**config.mk**
```make
export PLATFORM = asap7
export DESIGN_NAME = fifo_word_packer_flat
export DESIGN_NICKNAME = d
export VERILOG_FILES = /design/src/rtl/fifo_word_packer_if.sv /design/src/rtl/fifo_word_packer.sv /design/src/flat_wrapper.sv
export SDC_FILE = /design/constraint.sdc
export NUM_CORES = 1
export LEC_CHECK = 0
export BUFFER_PORTS_ARGS = -buffer_cell BUFx2_ASAP7_75t_R
export CAP_MARGIN = 20
export CORE_MARGIN = 1
export CORE_UTILIZATION = 48
export CORNER = BC
export DETAILED_ROUTE_END_ITERATION = 10
export MAX_ROUTING_LAYER = M5
export PLACE_DENSITY = 0.68
export SYNTH_ARGS = -nofsm -noshare
export SYNTH_HDL_FRONTEND = slang
export SYNTH_SLANG_ARGS = --single-unit
export TNS_END_PERCENT = 5
```
**constraint.sdc**
```tcl
# times in ps, capacitances in fF
create_clock -name CLK -period 470 [get_ports CLK]
set_clock_uncertainty 10 [all_clocks]
set_input_delay 47 -clock CLK [delete_from_list [all_inputs] [get_ports CLK]]
set_output_delay 47 -clock CLK [all_outputs]
set_load 5 [all_outputs]
```
**src/rtl/fifo_word_packer_if.sv**
```systemverilog
// Handshake bundle between the byte shift line, the word packer and the word consumer.
// The slave view belongs to the packer; the master view belongs to whoever drives the packer.
interface fifo_word_packer_if;
  logic        EN;
  logic [7:0]  IN_DATA;
  logic        IN_READY;
  logic        FLUSH;
  logic [31:0] OUT_DATA;
  logic [2:0]  OUT_NBYTES;
  logic        OUT_VALID;
  logic        OUT_READY;
  logic        PRIMED;
  logic        OVERFLOW;

  modport master (
    output EN, IN_DATA, FLUSH, OUT_READY,
    input  IN_READY, OUT_DATA, OUT_NBYTES, OUT_VALID, PRIMED, OVERFLOW
  );

  modport slave (
    input  EN, IN_DATA, FLUSH, OUT_READY,
    output IN_READY, OUT_DATA, OUT_NBYTES, OUT_VALID, PRIMED, OVERFLOW
  );
endinterface

```
**src/rtl/fifo_word_packer.sv**
```systemverilog
// Packs bytes leaving a DEPTH-stage shift line into 32-bit words behind a 2-entry buffer.
// Bytes are only taken once the line is primed, one cycle after the EN that exposed them.
module fifo_word_packer #(
  parameter int DEPTH = 8,
  parameter int CNT_W = 4
) (
  input  logic                CLK,
  input  logic                RST,
  fifo_word_packer_if.slave   bus
);

  localparam logic [CNT_W-1:0] DEPTH_C = CNT_W'(DEPTH);

  logic [CNT_W-1:0] cnt_q, cnt_d;
  logic             en_d_q, en_d_d;
  logic [31:0]      asm_q, asm_d;
  logic [2:0]       idx_q, idx_d;
  logic [31:0]      buf_data_q [0:1];
  logic [31:0]      buf_data_d [0:1];
  logic [2:0]       buf_nb_q [0:1];
  logic [2:0]       buf_nb_d [0:1];
  logic             rd_ptr_q, rd_ptr_d;
  logic             wr_ptr_q, wr_ptr_d;
  logic [1:0]       count_q, count_d;
  logic             flush_pend_q, flush_pend_d;
  logic             ovf_q, ovf_d;

  logic             primed_s;
  logic             sample_s;
  logic             pop_s;
  logic             space_s;
  logic             flush_req_s;
  logic             push_s;
  logic             push_ok_s;
  logic [31:0]      asm_new_s;
  logic [2:0]       idx_new_s;

  assign primed_s    = (cnt_q == DEPTH_C);
  assign sample_s    = en_d_q && primed_s;
  assign pop_s       = (count_q != 2'd0) && bus.OUT_READY;
  assign space_s     = (count_q < 2'd2) || pop_s;
  assign flush_req_s = bus.FLUSH || flush_pend_q;

  assign bus.OUT_VALID  = (count_q != 2'd0);
  assign bus.OUT_DATA   = (count_q != 2'd0) ? buf_data_q[rd_ptr_q] : 32'd0;
  assign bus.OUT_NBYTES = (count_q != 2'd0) ? buf_nb_q[rd_ptr_q] : 3'd0;
  assign bus.IN_READY   = (count_q < 2'd2) && !flush_pend_q;
  assign bus.PRIMED     = primed_s;
  assign bus.OVERFLOW   = ovf_q;

  // Next-state: priming, lane assembly, push/flush/overflow decision and buffer bookkeeping.
  always_comb begin
    cnt_d        = cnt_q;
    en_d_d       = bus.EN;
    asm_d        = asm_q;
    idx_d        = idx_q;
    buf_data_d   = buf_data_q;
    buf_nb_d     = buf_nb_q;
    rd_ptr_d     = rd_ptr_q;
    wr_ptr_d     = wr_ptr_q;
    count_d      = count_q;
    flush_pend_d = flush_pend_q;
    ovf_d        = ovf_q;
    asm_new_s    = asm_q;
    idx_new_s    = idx_q;
    push_s       = 1'b0;
    push_ok_s    = 1'b0;

    if (bus.EN && !primed_s) begin
      cnt_d = cnt_q + CNT_W'(1);
    end else begin
      cnt_d = cnt_q;
    end

    if (sample_s) begin
      asm_new_s[{idx_q[1:0], 3'b000} +: 8] = bus.IN_DATA;
      idx_new_s = idx_q + 3'd1;
    end else begin
      asm_new_s = asm_q;
      idx_new_s = idx_q;
    end

    // A completed word always pushes; a flush pushes only if something is assembled.
    if (idx_new_s == 3'd4) begin
      push_s = 1'b1;
    end else if (flush_req_s && (idx_new_s != 3'd0)) begin
      push_s = 1'b1;
    end else begin
      push_s = 1'b0;
    end

    asm_d = asm_new_s;
    idx_d = idx_new_s;
    if (push_s) begin
      if (space_s) begin
        push_ok_s            = 1'b1;
        buf_data_d[wr_ptr_q] = asm_new_s;
        buf_nb_d[wr_ptr_q]   = idx_new_s;
        wr_ptr_d             = ~wr_ptr_q;
        asm_d                = 32'd0;
        idx_d                = 3'd0;
        flush_pend_d         = 1'b0;
      end else if (idx_new_s == 3'd4) begin
        asm_d        = 32'd0;
        idx_d        = 3'd0;
        ovf_d        = 1'b1;
        flush_pend_d = 1'b0;
      end else begin
        flush_pend_d = 1'b1;
      end
    end else begin
      flush_pend_d = 1'b0;
    end

    if (pop_s) begin
      rd_ptr_d = ~rd_ptr_q;
    end else begin
      rd_ptr_d = rd_ptr_q;
    end

    case ({push_ok_s, pop_s})
      2'b10:   count_d = count_q + 2'd1;
      2'b01:   count_d = count_q - 2'd1;
      default: count_d = count_q;
    endcase
  end

  // State registers with synchronous reset.
  always_ff @(posedge CLK) begin
    if (RST) begin
      cnt_q         <= '0;
      en_d_q        <= 1'b0;
      asm_q         <= 32'd0;
      idx_q         <= 3'd0;
      buf_data_q[0] <= 32'd0;
      buf_data_q[1] <= 32'd0;
      buf_nb_q[0]   <= 3'd0;
      buf_nb_q[1]   <= 3'd0;
      rd_ptr_q      <= 1'b0;
      wr_ptr_q      <= 1'b0;
      count_q       <= 2'd0;
      flush_pend_q  <= 1'b0;
      ovf_q         <= 1'b0;
    end else begin
      cnt_q         <= cnt_d;
      en_d_q        <= en_d_d;
      asm_q         <= asm_d;
      idx_q         <= idx_d;
      buf_data_q[0] <= buf_data_d[0];
      buf_data_q[1] <= buf_data_d[1];
      buf_nb_q[0]   <= buf_nb_d[0];
      buf_nb_q[1]   <= buf_nb_d[1];
      rd_ptr_q      <= rd_ptr_d;
      wr_ptr_q      <= wr_ptr_d;
      count_q       <= count_d;
      flush_pend_q  <= flush_pend_d;
      ovf_q         <= ovf_d;
    end
  end

endmodule

```
**src/flat_wrapper.sv**
```systemverilog
// flat-port wrapper written by rule: the top's interface ports become plain ports
module fifo_word_packer_flat 
#(
  parameter int DEPTH = 8,
  parameter int CNT_W = 4
)
  (CLK, RST, bus_EN, bus_IN_DATA, bus_FLUSH, bus_OUT_READY, bus_IN_READY, bus_OUT_DATA, bus_OUT_NBYTES, bus_OUT_VALID, bus_PRIMED, bus_OVERFLOW);
  fifo_word_packer_if bus_i ();
  input  logic CLK;
  input  logic RST;
  input wire logic [$bits(bus_i.EN)-1:0] bus_EN;
  input wire logic [$bits(bus_i.IN_DATA)-1:0] bus_IN_DATA;
  input wire logic [$bits(bus_i.FLUSH)-1:0] bus_FLUSH;
  input wire logic [$bits(bus_i.OUT_READY)-1:0] bus_OUT_READY;
  output wire logic [$bits(bus_i.IN_READY)-1:0] bus_IN_READY;
  output wire logic [$bits(bus_i.OUT_DATA)-1:0] bus_OUT_DATA;
  output wire logic [$bits(bus_i.OUT_NBYTES)-1:0] bus_OUT_NBYTES;
  output wire logic [$bits(bus_i.OUT_VALID)-1:0] bus_OUT_VALID;
  output wire logic [$bits(bus_i.PRIMED)-1:0] bus_PRIMED;
  output wire logic [$bits(bus_i.OVERFLOW)-1:0] bus_OVERFLOW;
  assign bus_i.EN = bus_EN;
  assign bus_i.IN_DATA = bus_IN_DATA;
  assign bus_i.FLUSH = bus_FLUSH;
  assign bus_i.OUT_READY = bus_OUT_READY;
  assign bus_IN_READY = bus_i.IN_READY;
  assign bus_OUT_DATA = bus_i.OUT_DATA;
  assign bus_OUT_NBYTES = bus_i.OUT_NBYTES;
  assign bus_OUT_VALID = bus_i.OUT_VALID;
  assign bus_PRIMED = bus_i.PRIMED;
  assign bus_OVERFLOW = bus_i.OVERFLOW;
  fifo_word_packer #(.DEPTH(DEPTH), .CNT_W(CNT_W)) u_core (.CLK(CLK), .RST(RST), .bus(bus_i));
endmodule
```
==> impl_metrics.env, run 1 <==
export IMPL_yosys_warnings=1
export IMPL_worstPathMaxFanout=41
export IMPL_dp_cells=692
export IMPL_wl_m3_um=676
export IMPL_die_height_um=15.0
export IMPL_fin_crit_sh_pct=68.3
export IMPL_fin_nets=631
export IMPL_wl_m4_um=96
export IMPL_slew_headroom_pct=50.1
export IMPL_arrival_ps=264
export IMPL_die_area_um2=225
export IMPL_post_drt_wl_per_cell_um=1.93
export IMPL_grt_max_degree=42
export IMPL_utilization_pct=53.9
export IMPL_synth_area_per_cell_um2=0.137
export IMPL_die_w_um=15.0
export IMPL_drtIter0Drc=127
export IMPL_layout_commonest_cell="DFFHQNx1"
export IMPL_p_leak_nw=55.2
export IMPL_ys_flop_type="DFFHQNx1"
export IMPL_synth_area_leader_cell="DFFHQNx1"
export IMPL_cts_root_buffer="BUFx4"
export IMPL_regToRegSetupSlack_ps=170
export IMPL_cts_sinks=116
export IMPL_cts_tree="done"
export IMPL_setup_slack_ps=149
export IMPL_vias=5095
export IMPL_report_power_total_mw=0.843
export IMPL_clock_latency_ps=60
export IMPL_drc=0
export IMPL_setup_tns_ps=0
export IMPL_ys_types=32
export IMPL_path_cells="BUFx6f -> NAND2x1 -> OA211x2 -> BUFx2"
export IMPL_fillCellCount=849
export IMPL_reg2reg_from="u_core.cnt_q[0]$_SDFFE_PP0P_"
export IMPL_drt_wl_total_um=1390
export IMPL_syn_area_um2=81.1
export IMPL_final_antenna_net_count=0
export IMPL_drt_pre_antenna_iters=3
export IMPL_max_freq_mhz=3120
export IMPL_hold_violations=0
export IMPL_clockBufferDepth=2
export IMPL_synthTopCellsByArea="DFFHQNx1, NAND2x1, AOI211x1"
export IMPL_critPathMaxStageDelay_ps=85
export IMPL_p_int_mw=0.674
export IMPL_crit_family="flip-flops"
export IMPL_groute_usage_overall_pct=10.3
export IMPL_finalInstanceArea_um2=88.7
export IMPL_io_buffers=51
export IMPL_ys_ff_latch=116
export IMPL_status="completed"
export IMPL_grt_pass1_wl_um=2330
export IMPL_crit_type="flop to primary output"
export IMPL_grt_pass1_vias=4969
export IMPL_timing_rr_end="u_core.buf_data_q[55]$_SDFFE_PP0P_"
export IMPL_worst_pin_slew_ps=160
export IMPL_setup_viol=0
export IMPL_seq_area_um2=33.8
export IMPL_powerDensity_mw_per_mm2=9500
export IMPL_cp_end_kind="primary output"
export IMPL_vias_per_cell=7.05
export IMPL_p_seq_share_pct=44.7
export IMPL_cts_buffers=17
export IMPL_maxCapViolCount=0
export IMPL_pin_count=52
export IMPL_cp_startpoint="u_core.rd_ptr_q$_SDFFE_PP0P_"
export IMPL_synth_top_area_share_pct=41.7
export IMPL_multi_input_comb_area_um2=40.4
export IMPL_synthesis_nets=603
export IMPL_final_cell_mix="DFFHQNx1, NAND2x1, BUFx2, AO21x1, INVx1"
export IMPL_cp_required_ps=413
export IMPL_swShare_pct=20.0
export IMPL_cts_max_level=4
export IMPL_grt_overflow_total=0
export IMPL_path_depth=4
export IMPL_syn_inst=590
export IMPL_critical_path_endpoint="bus_OUT_DATA[9]"
export IMPL_detailed_place_hpwl_um=959
export IMPL_synth_seq_area_share_pct=41.7
export IMPL_min_period_ps=321
export IMPL_async_flop_share_pct=0
export IMPL_antenna_cells=0
export IMPL_worstSetupStartpointType="flop"
export IMPL_slew_violations=0
export IMPL_area_delta_synth_final_pct=9.39
export IMPL_combPwrFrac_pct=3.3
export IMPL_hp_class="input pin to flop"
export IMPL_wl_m2_um=576
export IMPL_place_congestion=0.560
export IMPL_grt_setup_unrepaired="no"
export IMPL_vdd_drop_max_uv=2730
export IMPL_drive_gt1_share_pct=30.2
export IMPL_fin_cells=723
export IMPL_p_switching_mw=0.168
export IMPL_placed_cell_area_um2=83.5
export IMPL_hold_ws_ps=3.47
export IMPL_critPathSlowestCell="DFFHQNx2"
export IMPL_path_buf_inv=2
export IMPL_start_util_pct=49.3
export IMPL_reg2regPathDepth=6
export IMPL_clkTransAtPathRegs_ps=10
export IMPL_core_area_um2=164
export IMPL_pre_cts_slack_ps=175
export IMPL_rows=47
export IMPL_clock_power_share_pct=52.0
## worst reg2reg max path, delay by kind of cell (launching register included)
family,cells,stage delay [ps]
simple gates,2,62
buf+inv,1,54
compound gates,3,103
flops,1,57
## repair_timing
| action | in CTS | in global routing |
|---|---|---|
| hold buffers | 1 | 0 |
| endpoints found under the hold margin | 1 | 0 |
| gates resized for setup | 0 | 0 |
| setup buffers | 0 | 0 |
## how the worst min path moves through the flow
stage / start / to / cells after the start
2_1_floorplan: u_core.buf_data_q[0]$_SDFFE_PP0P_ / u_core.buf_data_q[0]$_SDFFE_PP0P_ / 1
3_3_place_gp: u_core.buf_data_q[4]$_SDFFE_PP0P_ / u_core.buf_data_q[4]$_SDFFE_PP0P_ / 1
3_5_place_dp: u_core.buf_data_q[9]$_SDFFE_PP0P_ / u_core.buf_data_q[9]$_SDFFE_PP0P_ / 1
4_1_cts: bus_IN_DATA[7] / u_core.asm_q[7]$_SDFF_PP0_ / 3
5_1_grt: bus_EN / u_core.en_d_q$_SDFF_PP0_ / 3
6_report: bus_IN_DATA[3] / u_core.asm_q[3]$_SDFF_PP0_ / 3
## synth_stat cells, drive strengths merged, types with 2 or more instances
cell,number
OR4,2
AND2,7
AND3,38
NOR2,45
BUF,50
XOR2,2
AOI211,33
OR2,9
XNOR2,3
INV,46
AND4,5
AOI21,36
DFFHQN,116
OA21,20
NAND2,69
AO21,48
OA211,43
OR3,4
OAI21,10
## power groups by stage
stage                     combinational [mW]  sequential (mW)  clock [mW]
final                                 0.0282            0.377       0.438
after global placement                0.0279            0.387           0
after CTS                             0.0283            0.377       0.443
after global routing                  0.0294            0.376       0.455
after floorplan                       0.0224            0.387           0
after detailed placement              0.0280            0.387           0
## flip-flops by register name (all words and copies together), names as in the netlist
register,count
u_core.asm_q,32
u_core.buf_data_q,64
u_core.buf_nb_q,6
u_core.bus.OVERFLOW,1
u_core.cnt_q,4
u_core.count_q,2
u_core.en_d_q,1
u_core.flush_pend_q,1
u_core.idx_q,3
u_core.rd_ptr_q,1
u_core.wr_ptr_q,1
## logic make-up (layout without fill, tap and decap cells)
| group | count (synthesis) | after routing | synth area share, % |
|---|---|---|---|
| flops | 116 | 116 | 41.7 |
| buf+inv | 96 | 135 | 8.49 |
| xor+xnor | 5 | 5 | 0.989 |
| compound gates | 192 | 192 | 28.0 |
| simple gates | 181 | 181 | 20.8 |
## layer usage
layer	up-vias	part of all wire, %	global-route usage (%)
M1	2069	-	-
M2	2774	41	17.4
M3	205	49	15.8
M4	47	6.9	2.76
M5	0	3.0	2.73
M6	0	0	-
M7	-	0	-
## cell type report
| type | count | share of cell area [%] |
|---|---|---|
| clock buffers | 29 | 5.70 |
| inverters | 46 | 2.28 |
| clock inverters | 1 | 0.0822 |
| multi-input cells | 378 | 45.5 |
| well taps | 94 | 3.09 |
| repair buffers | 59 | 5.16 |
| flip-flops and latches | 116 | 38.1 |
(Power assumes the default switching activity.)
==> inputs of run 2 (changes only) <==
clock period = 305 ps   (was 470 ps; I/O delays follow)
==> run 2 against run 1 <==
Highest routed layer unchanged. Register-to-register slack got worse by 120 ps. Clock-buffer cell count grew 2. Sequential share of layout area shrank 0.83 points. Non-clock buffer count grew 25.
==> impl_metrics.env, run 2 (synthesized netlist as in run 1, its figures left out) <==
export IMPL_regMostFlops="u_core.buf_data_q"
export IMPL_status="completed"
export IMPL_place_congestion=0.553
export IMPL_detailed_place_hpwl_um=947
export IMPL_start_util_pct=49.3
export IMPL_worstSetupStartpointType="flop"
export IMPL_setup_viol=0
export IMPL_drc=0
export IMPL_grt_overflow_total=0
export IMPL_max_freq_mhz=3810
export IMPL_cts_sinks=116
export IMPL_pin_count=52
export IMPL_io_buffers=51
export IMPL_vdd_drop_max_uv=3840
export IMPL_drt_pre_antenna_iters=3
export IMPL_rows=47
export IMPL_grt_pass1_vias=4987
export IMPL_min_period_ps=262
export IMPL_cts_max_level=4
export IMPL_final_cell_mix="DFFHQNx1, BUFx2, NAND2x1, AO21x1, INVx1"
export IMPL_clockBufferDepth=2
export IMPL_drt_wl_total_um=1480
export IMPL_p_leak_nw=56.7
export IMPL_largest_register_ffs=64
export IMPL_pre_cts_slack_ps=58.2
export IMPL_die_height_um=15.0
export IMPL_crit_type="flop to primary output"
export IMPL_antenna_cells=0
export IMPL_vias=5202
export IMPL_clkTransAtPathRegs_ps=10
export IMPL_powerDensity_mw_per_mm2=14400
export IMPL_largestRegisters="u_core.buf_data_q: 64 flops, u_core.asm_q: 32 flops, u_core.buf_nb_q: 6 flops"
export IMPL_slew_violations=0
export IMPL_layout_commonest_cell="DFFHQNx1"
export IMPL_clock_latency_ps=60
export IMPL_cts_tree="done"
export IMPL_drtIter0Drc=85
export IMPL_setup_slack_ps=42.7
export IMPL_die_area_um2=225
export IMPL_cts_root_buffer="BUFx4"
export IMPL_fillCellCount=868
export IMPL_final_antenna_net_count=0
export IMPL_worst_pin_slew_ps=119
export IMPL_cts_setup_buffers=0
export IMPL_vias_per_cell=6.95
export IMPL_cts_buffers=17
export IMPL_worstPathMaxFanout=37
export IMPL_drive_gt1_share_pct=33.1
export IMPL_die_w_um=15.0
export IMPL_maxCapViolCount=0
export IMPL_post_drt_wl_per_cell_um=1.98
export IMPL_cp_end_kind="primary output"
export IMPL_grt_pass1_wl_um=2430
export IMPL_hold_violations=0
export IMPL_setup_tns_ps=0
export IMPL_grt_setup_unrepaired="no"
export IMPL_arrival_ps=222
export IMPL_hp_class="input pin to flop"
export IMPL_fin_nets=656
export IMPL_grt_max_degree=67
export IMPL_fin_crit_sh_pct=86.0
export IMPL_groute_usage_overall_pct=10.9
export IMPL_slew_headroom_pct=62.8
export IMPL_cp_required_ps=265
export IMPL_area_delta_synth_final_pct=11.8
export IMPL_core_area_um2=164
[run 2: changes by cell type in the layout (fill, tap and decap cells not counted)]
cell / before / now
BUFx2: 56 / 75
BUFx10: 17 / 16
BUFx6f: 1 / 2
NAND2x2: 0 / 1
BUFx4f: 4 / 8
BUFx3: 5 / 10
INVx3: 1 / 0
BUFx12: 4 / 3
NAND2x1: 69 / 68
[run 2: cell type report]
class	instances	area [um^2]	area share (%)
Clock buffer	31	5.22	5.76
Multi-Input combinational cell	378	40.4	44.6
Sequential cell	116	33.8	37.3
Inverter	46	2.03	2.23
Tap cell	94	2.74	3.02
Timing Repair Buffer	84	6.42	7.07
[run 2: what timing repair did]
item,CTS,global route
setup endpoints to repair,0,33
endpoints found under the hold margin,36,0
gates resized for setup,0,1
hold buffers,21,0
[run 2: metrics by stage]
stage	std cells	hold WS [ps]	total power, mW	area [um^2]	util, %
floorplan	590	22.7	0.631	81.1	-
global placement	697	25.9	0.640	83.9	51.0
detailed placement	697	26.1	0.640	83.9	51.0
CTS	749	0.274	1.32	90.6	55.1
global route	749	0.645	1.34	90.7	55.1
finish	749	2.92	1.31	90.7	55.1
[run 2: path summary, 6_finish.rpt]
path,startpoint,to,slack [ps],depth (start not counted)
min,bus_EN,u_core.cnt_q[1]$_SDFFE_PP0P_,3,5
min reg2reg,u_core.buf_data_q[8]$_SDFFE_PP0P_,u_core.buf_data_q[8]$_SDFFE_PP0P_,26,1
max reg2reg,u_core.cnt_q[0]$_SDFFE_PP0P_,u_core.buf_data_q[46]$_SDFFE_PP0P_,51,6
max,u_core.count_q[1]$_SDFFE_PP0P_,bus_OUT_DATA[10],43,3
[run 2: routing by layer]
layer  vias up  track usage (%)  wire length, um
M1        2120                -                -
M2        2827             18.7              602
M3         208             17.0              735
M4          47             2.32              101
M5           0             2.82               41
M6           0                -                0
M7           -                -                0
[run 2: report_power, final]
| part | switching, mW | total [mW] | internal, mW |
|---|---|---|---|
| registers | 0.00274 | 0.580 | 0.577 |
| clock network | 0.231 | 0.681 | 0.450 |
| logic | 0.0291 | 0.0494 | 0.0202 |
| total | 0.263 | 1.31 | 1.05 |
[run 2: critical path, stage by stage (launching register included)]
cell      delay, ps
DFFHQNx1         55
NAND2x2          36
OA211x2          44
BUFx2            20
==> inputs of run 3 (changes only) <==
ABC_AREA = 1   (was unset)
==> run 3 against run 2 <==
Via count did not move. Final cell count is 1.6% lower. Synthesized cell count shrank 1.7%. Die area fell by 1.6%. Non-clock buffer count down 4. Flip-flop and latch count is the same.
==> impl_metrics.env, run 3 <==
export IMPL_final_antenna_net_count=0
export IMPL_vias_per_cell=7.06
export IMPL_drc=0
export IMPL_utilization_pct=55.3
export IMPL_clockBufferDepth=2
export IMPL_vias=5202
export IMPL_cts_tree="done"
export IMPL_reg2regPathDepth=11
export IMPL_p_int_mw=1.15
export IMPL_grt_setup_unrepaired="no"
export IMPL_yosysMostFrequentCell="DFFHQNx1"
export IMPL_synthTopCellsByArea="DFFHQNx1, AOI21x1, AO21x1"
export IMPL_die_area_um2=221
export IMPL_regToRegSetupSlack_ps=20
export IMPL_synth_common_cells="DFFHQNx1, AOI21x1, AO21x1"
export IMPL_syn_area_um2=79.6
export IMPL_async_flop_share_pct=0
export IMPL_fillCellCount=857
export IMPL_drtIter0Drc=95
export IMPL_regMostFlops="u_core.buf_data_q"
export IMPL_status="completed"
export IMPL_finalInstanceArea_um2=90.1
export IMPL_grt_pass1_wl_um=2420
export IMPL_final_cell_mix="DFFHQNx1, AOI21x1, AO21x1, BUFx2, NOR2x1"
export IMPL_worstPathMaxFanout=26
export IMPL_worst_pin_slew_ps=131
export IMPL_drive_gt1_share_pct=27.4
export IMPL_antenna_cells=0
export IMPL_detailed_place_hpwl_um=963
export IMPL_area_delta_synth_final_pct=13.2
export IMPL_ys_types=28
export IMPL_place_congestion=0.560
export IMPL_path_cells="AND2x2 -> BUFx3 -> AO21x1 -> AOI21x1 -> BUFx2"
export IMPL_ys_ff_latch=116
export IMPL_groute_usage_overall_pct=11.0
export IMPL_timing_rr_end="u_core.buf_data_q[10]$_SDFFE_PP0P_"
export IMPL_synth_seq_area_share_pct=42.5
export IMPL_cp_end_kind="primary output"
export IMPL_p_switching_mw=0.347
export IMPL_post_drt_wl_per_cell_um=2.00
export IMPL_swShare_pct=23.1
export IMPL_fin_nets=643
export IMPL_p_leak_nw=57.8
export IMPL_cts_root_buffer="BUFx4"
export IMPL_drt_pre_antenna_iters=3
export IMPL_slew_headroom_pct=59.0
export IMPL_yosys_warnings=1
export IMPL_slew_violations=0
export IMPL_synthesis_nets=593
export IMPL_pin_count=52
export IMPL_setup_slack_ps=11.8
export IMPL_drt_wl_total_um=1470
export IMPL_start_util_pct=48.8
export IMPL_fin_crit_sh_pct=96.1
export IMPL_arrival_ps=253
export IMPL_combPwrFrac_pct=10.0
export IMPL_hp_class="input pin to flop"
export IMPL_die_height_um=14.9
export IMPL_rows=47
export IMPL_reg2reg_from="u_core.cnt_q[3]$_SDFFE_PP0P_"
export IMPL_grt_overflow_total=0
export IMPL_cts_buffers=17
export IMPL_grt_max_degree=47
export IMPL_worstSetupStartpointType="flop"
export IMPL_crit_type="flop to primary output"
export IMPL_critPathMaxStageDelay_ps=48
export IMPL_syn_inst=580
export IMPL_grt_pass1_vias=5011
export IMPL_clkTransAtPathRegs_ps=11
export IMPL_setup_viol=0
export IMPL_hold_path_end="u_core.en_d_q$_SDFF_PP0_"
export IMPL_setup_tns_ps=0
export IMPL_core_area_um2=163
export IMPL_layout_commonest_cell="DFFHQNx1"
export IMPL_cp_required_ps=265
export IMPL_clock_power_share_pct=51.1
export IMPL_vdd_drop_max_uv=5150
export IMPL_io_buffers=51
export IMPL_hold_violations=0
export IMPL_p_seq_share_pct=38.9
export IMPL_synth_area_per_cell_um2=0.137
export IMPL_hold_depth=5
export IMPL_cts_sinks=116
export IMPL_die_w_um=14.9
export IMPL_synth_top_area_share_pct=42.5
export IMPL_placed_cell_area_um2=83.3
export IMPL_max_freq_mhz=3410
export IMPL_critPathSlowestCell="DFFHQNx1"
export IMPL_largestRegisters="u_core.buf_data_q: 64 flops, u_core.asm_q: 32 flops, u_core.buf_nb_q: 6 flops"
export IMPL_synth_area_leader_cell="DFFHQNx1"
export IMPL_ys_flop_type="DFFHQNx1"
export IMPL_min_period_ps=293
export IMPL_hp_start="bus_EN"
export IMPL_clock_latency_ps=60
export IMPL_powerDensity_mw_per_mm2=16700
export IMPL_cts_max_level=4
export IMPL_maxCapViolCount=0
export IMPL_hold_ws_ps=7.76
export IMPL_pre_cts_slack_ps=21.8
export IMPL_largest_register_ffs=64
==> run 3: cell types whose count changed in the layout (fill, tap and decap cells not counted), moves of 15 or more <==
cell / before / now
NOR2x1: 35 / 53
AOI21x1: 36 / 93
NAND2x1: 68 / 25
OA21x2: 20 / 45
AOI22x1: 0 / 15
OA211x2: 43 / 1
AOI211x1: 33 / 1
AO21x1: 47 / 70
INVx1: 45 / 29
==> run 3: per-stage QoR <==
stage                     instances  total power, mW
final                           737             1.50
after floorplan                 580            0.726
after global placement          693            0.747
after global routing            737             1.53
after detailed placement        693            0.748
after CTS                       737             1.51
==> run 3: worst max-delay path by stage <==
stage / startpoint / end / slack (ps) / depth (start not counted)
after detailed placement: u_core.cnt_q[3]$_SDFFE_PP0P_ / u_core.buf_data_q[10]$_SDFFE_PP0P_ / 22 / 11
after floorplan: u_core.cnt_q[3]$_SDFFE_PP0P_ / u_core.buf_data_q[23]$_SDFFE_PP0P_ / 18 / 13
after global routing: u_core.count_q[1]$_SDFFE_PP0P_ / bus_OUT_DATA[23] / 4 / 5
final: u_core.count_q[1]$_SDFFE_PP0P_ / bus_OUT_DATA[23] / 12 / 5
after CTS: u_core.count_q[1]$_SDFFE_PP0P_ / bus_OUT_DATA[23] / 11 / 5
after global placement: u_core.cnt_q[3]$_SDFFE_PP0P_ / u_core.buf_data_q[57]$_SDFFE_PP0P_ / 27 / 10
==> run 3: metal layers <==
| metal | vias up | track usage (%) | wire length, um |
|---|---|---|---|
| M5 | 0 | 2.73 | 40 |
| M4 | 47 | 2.57 | 117 |
| M7 | - | - | 0 |
| M1 | 2075 | - | - |
| M6 | 0 | - | 0 |
| M3 | 220 | 16.8 | 720 |
| M2 | 2860 | 19.2 | 593 |
==> run 3: repair_timing <==
action / in CTS / in global routing
resized for setup: 0 / 0
hold buffers: 12 / 0
setup buffers: 0 / 0
hold endpoints to repair: 28 / 0
==> run 3: cells by family (layout without fill, tap and decap cells) <==
logic type | after synthesis | in the layout | synth area share [%]
flip-flops | 116 | 116 | 42.5
XOR/XNOR | 6 | 6 | 1.23
AO/OA/AOI/OAI | 246 | 246 | 33.3
buffers and inverters | 80 | 143 | 7.54
AND/OR/NAND/NOR | 132 | 132 | 15.5
==> run 3: layout make-up <==
cell class / count / area (um^2) / area share, %
clock buffers: 30 / 5.79 / 6.42
clock inverters: 2 / 0.175 / 0.194
inverters: 31 / 1.39 / 1.54
multi-input cells: 384 / 39.8 / 44.1
flip-flops and latches: 116 / 33.8 / 37.5
well taps: 94 / 2.74 / 3.04
repair buffers: 80 / 6.43 / 7.13
==> run 3: power by group through the flow <==
| stage | registers, mW | clock network, mW | logic, mW |
|---|---|---|---|
| final | 0.584 | 0.767 | 0.151 |
| after global routing | 0.583 | 0.792 | 0.157 |
| after CTS | 0.584 | 0.772 | 0.151 |
| after detailed placement | 0.600 | 0 | 0.147 |
| after global placement | 0.600 | 0 | 0.147 |
| after floorplan | 0.600 | 0 | 0.127 |
==> run 3: worst max-delay path, delay by kind of cell (launching register included) <==
family                 cells  cell delay [ps]
buffers and inverters      2               57
flip-flops                 1               48
AND/OR/NAND/NOR            1               46
AO/OA/AOI/OAI              2               32
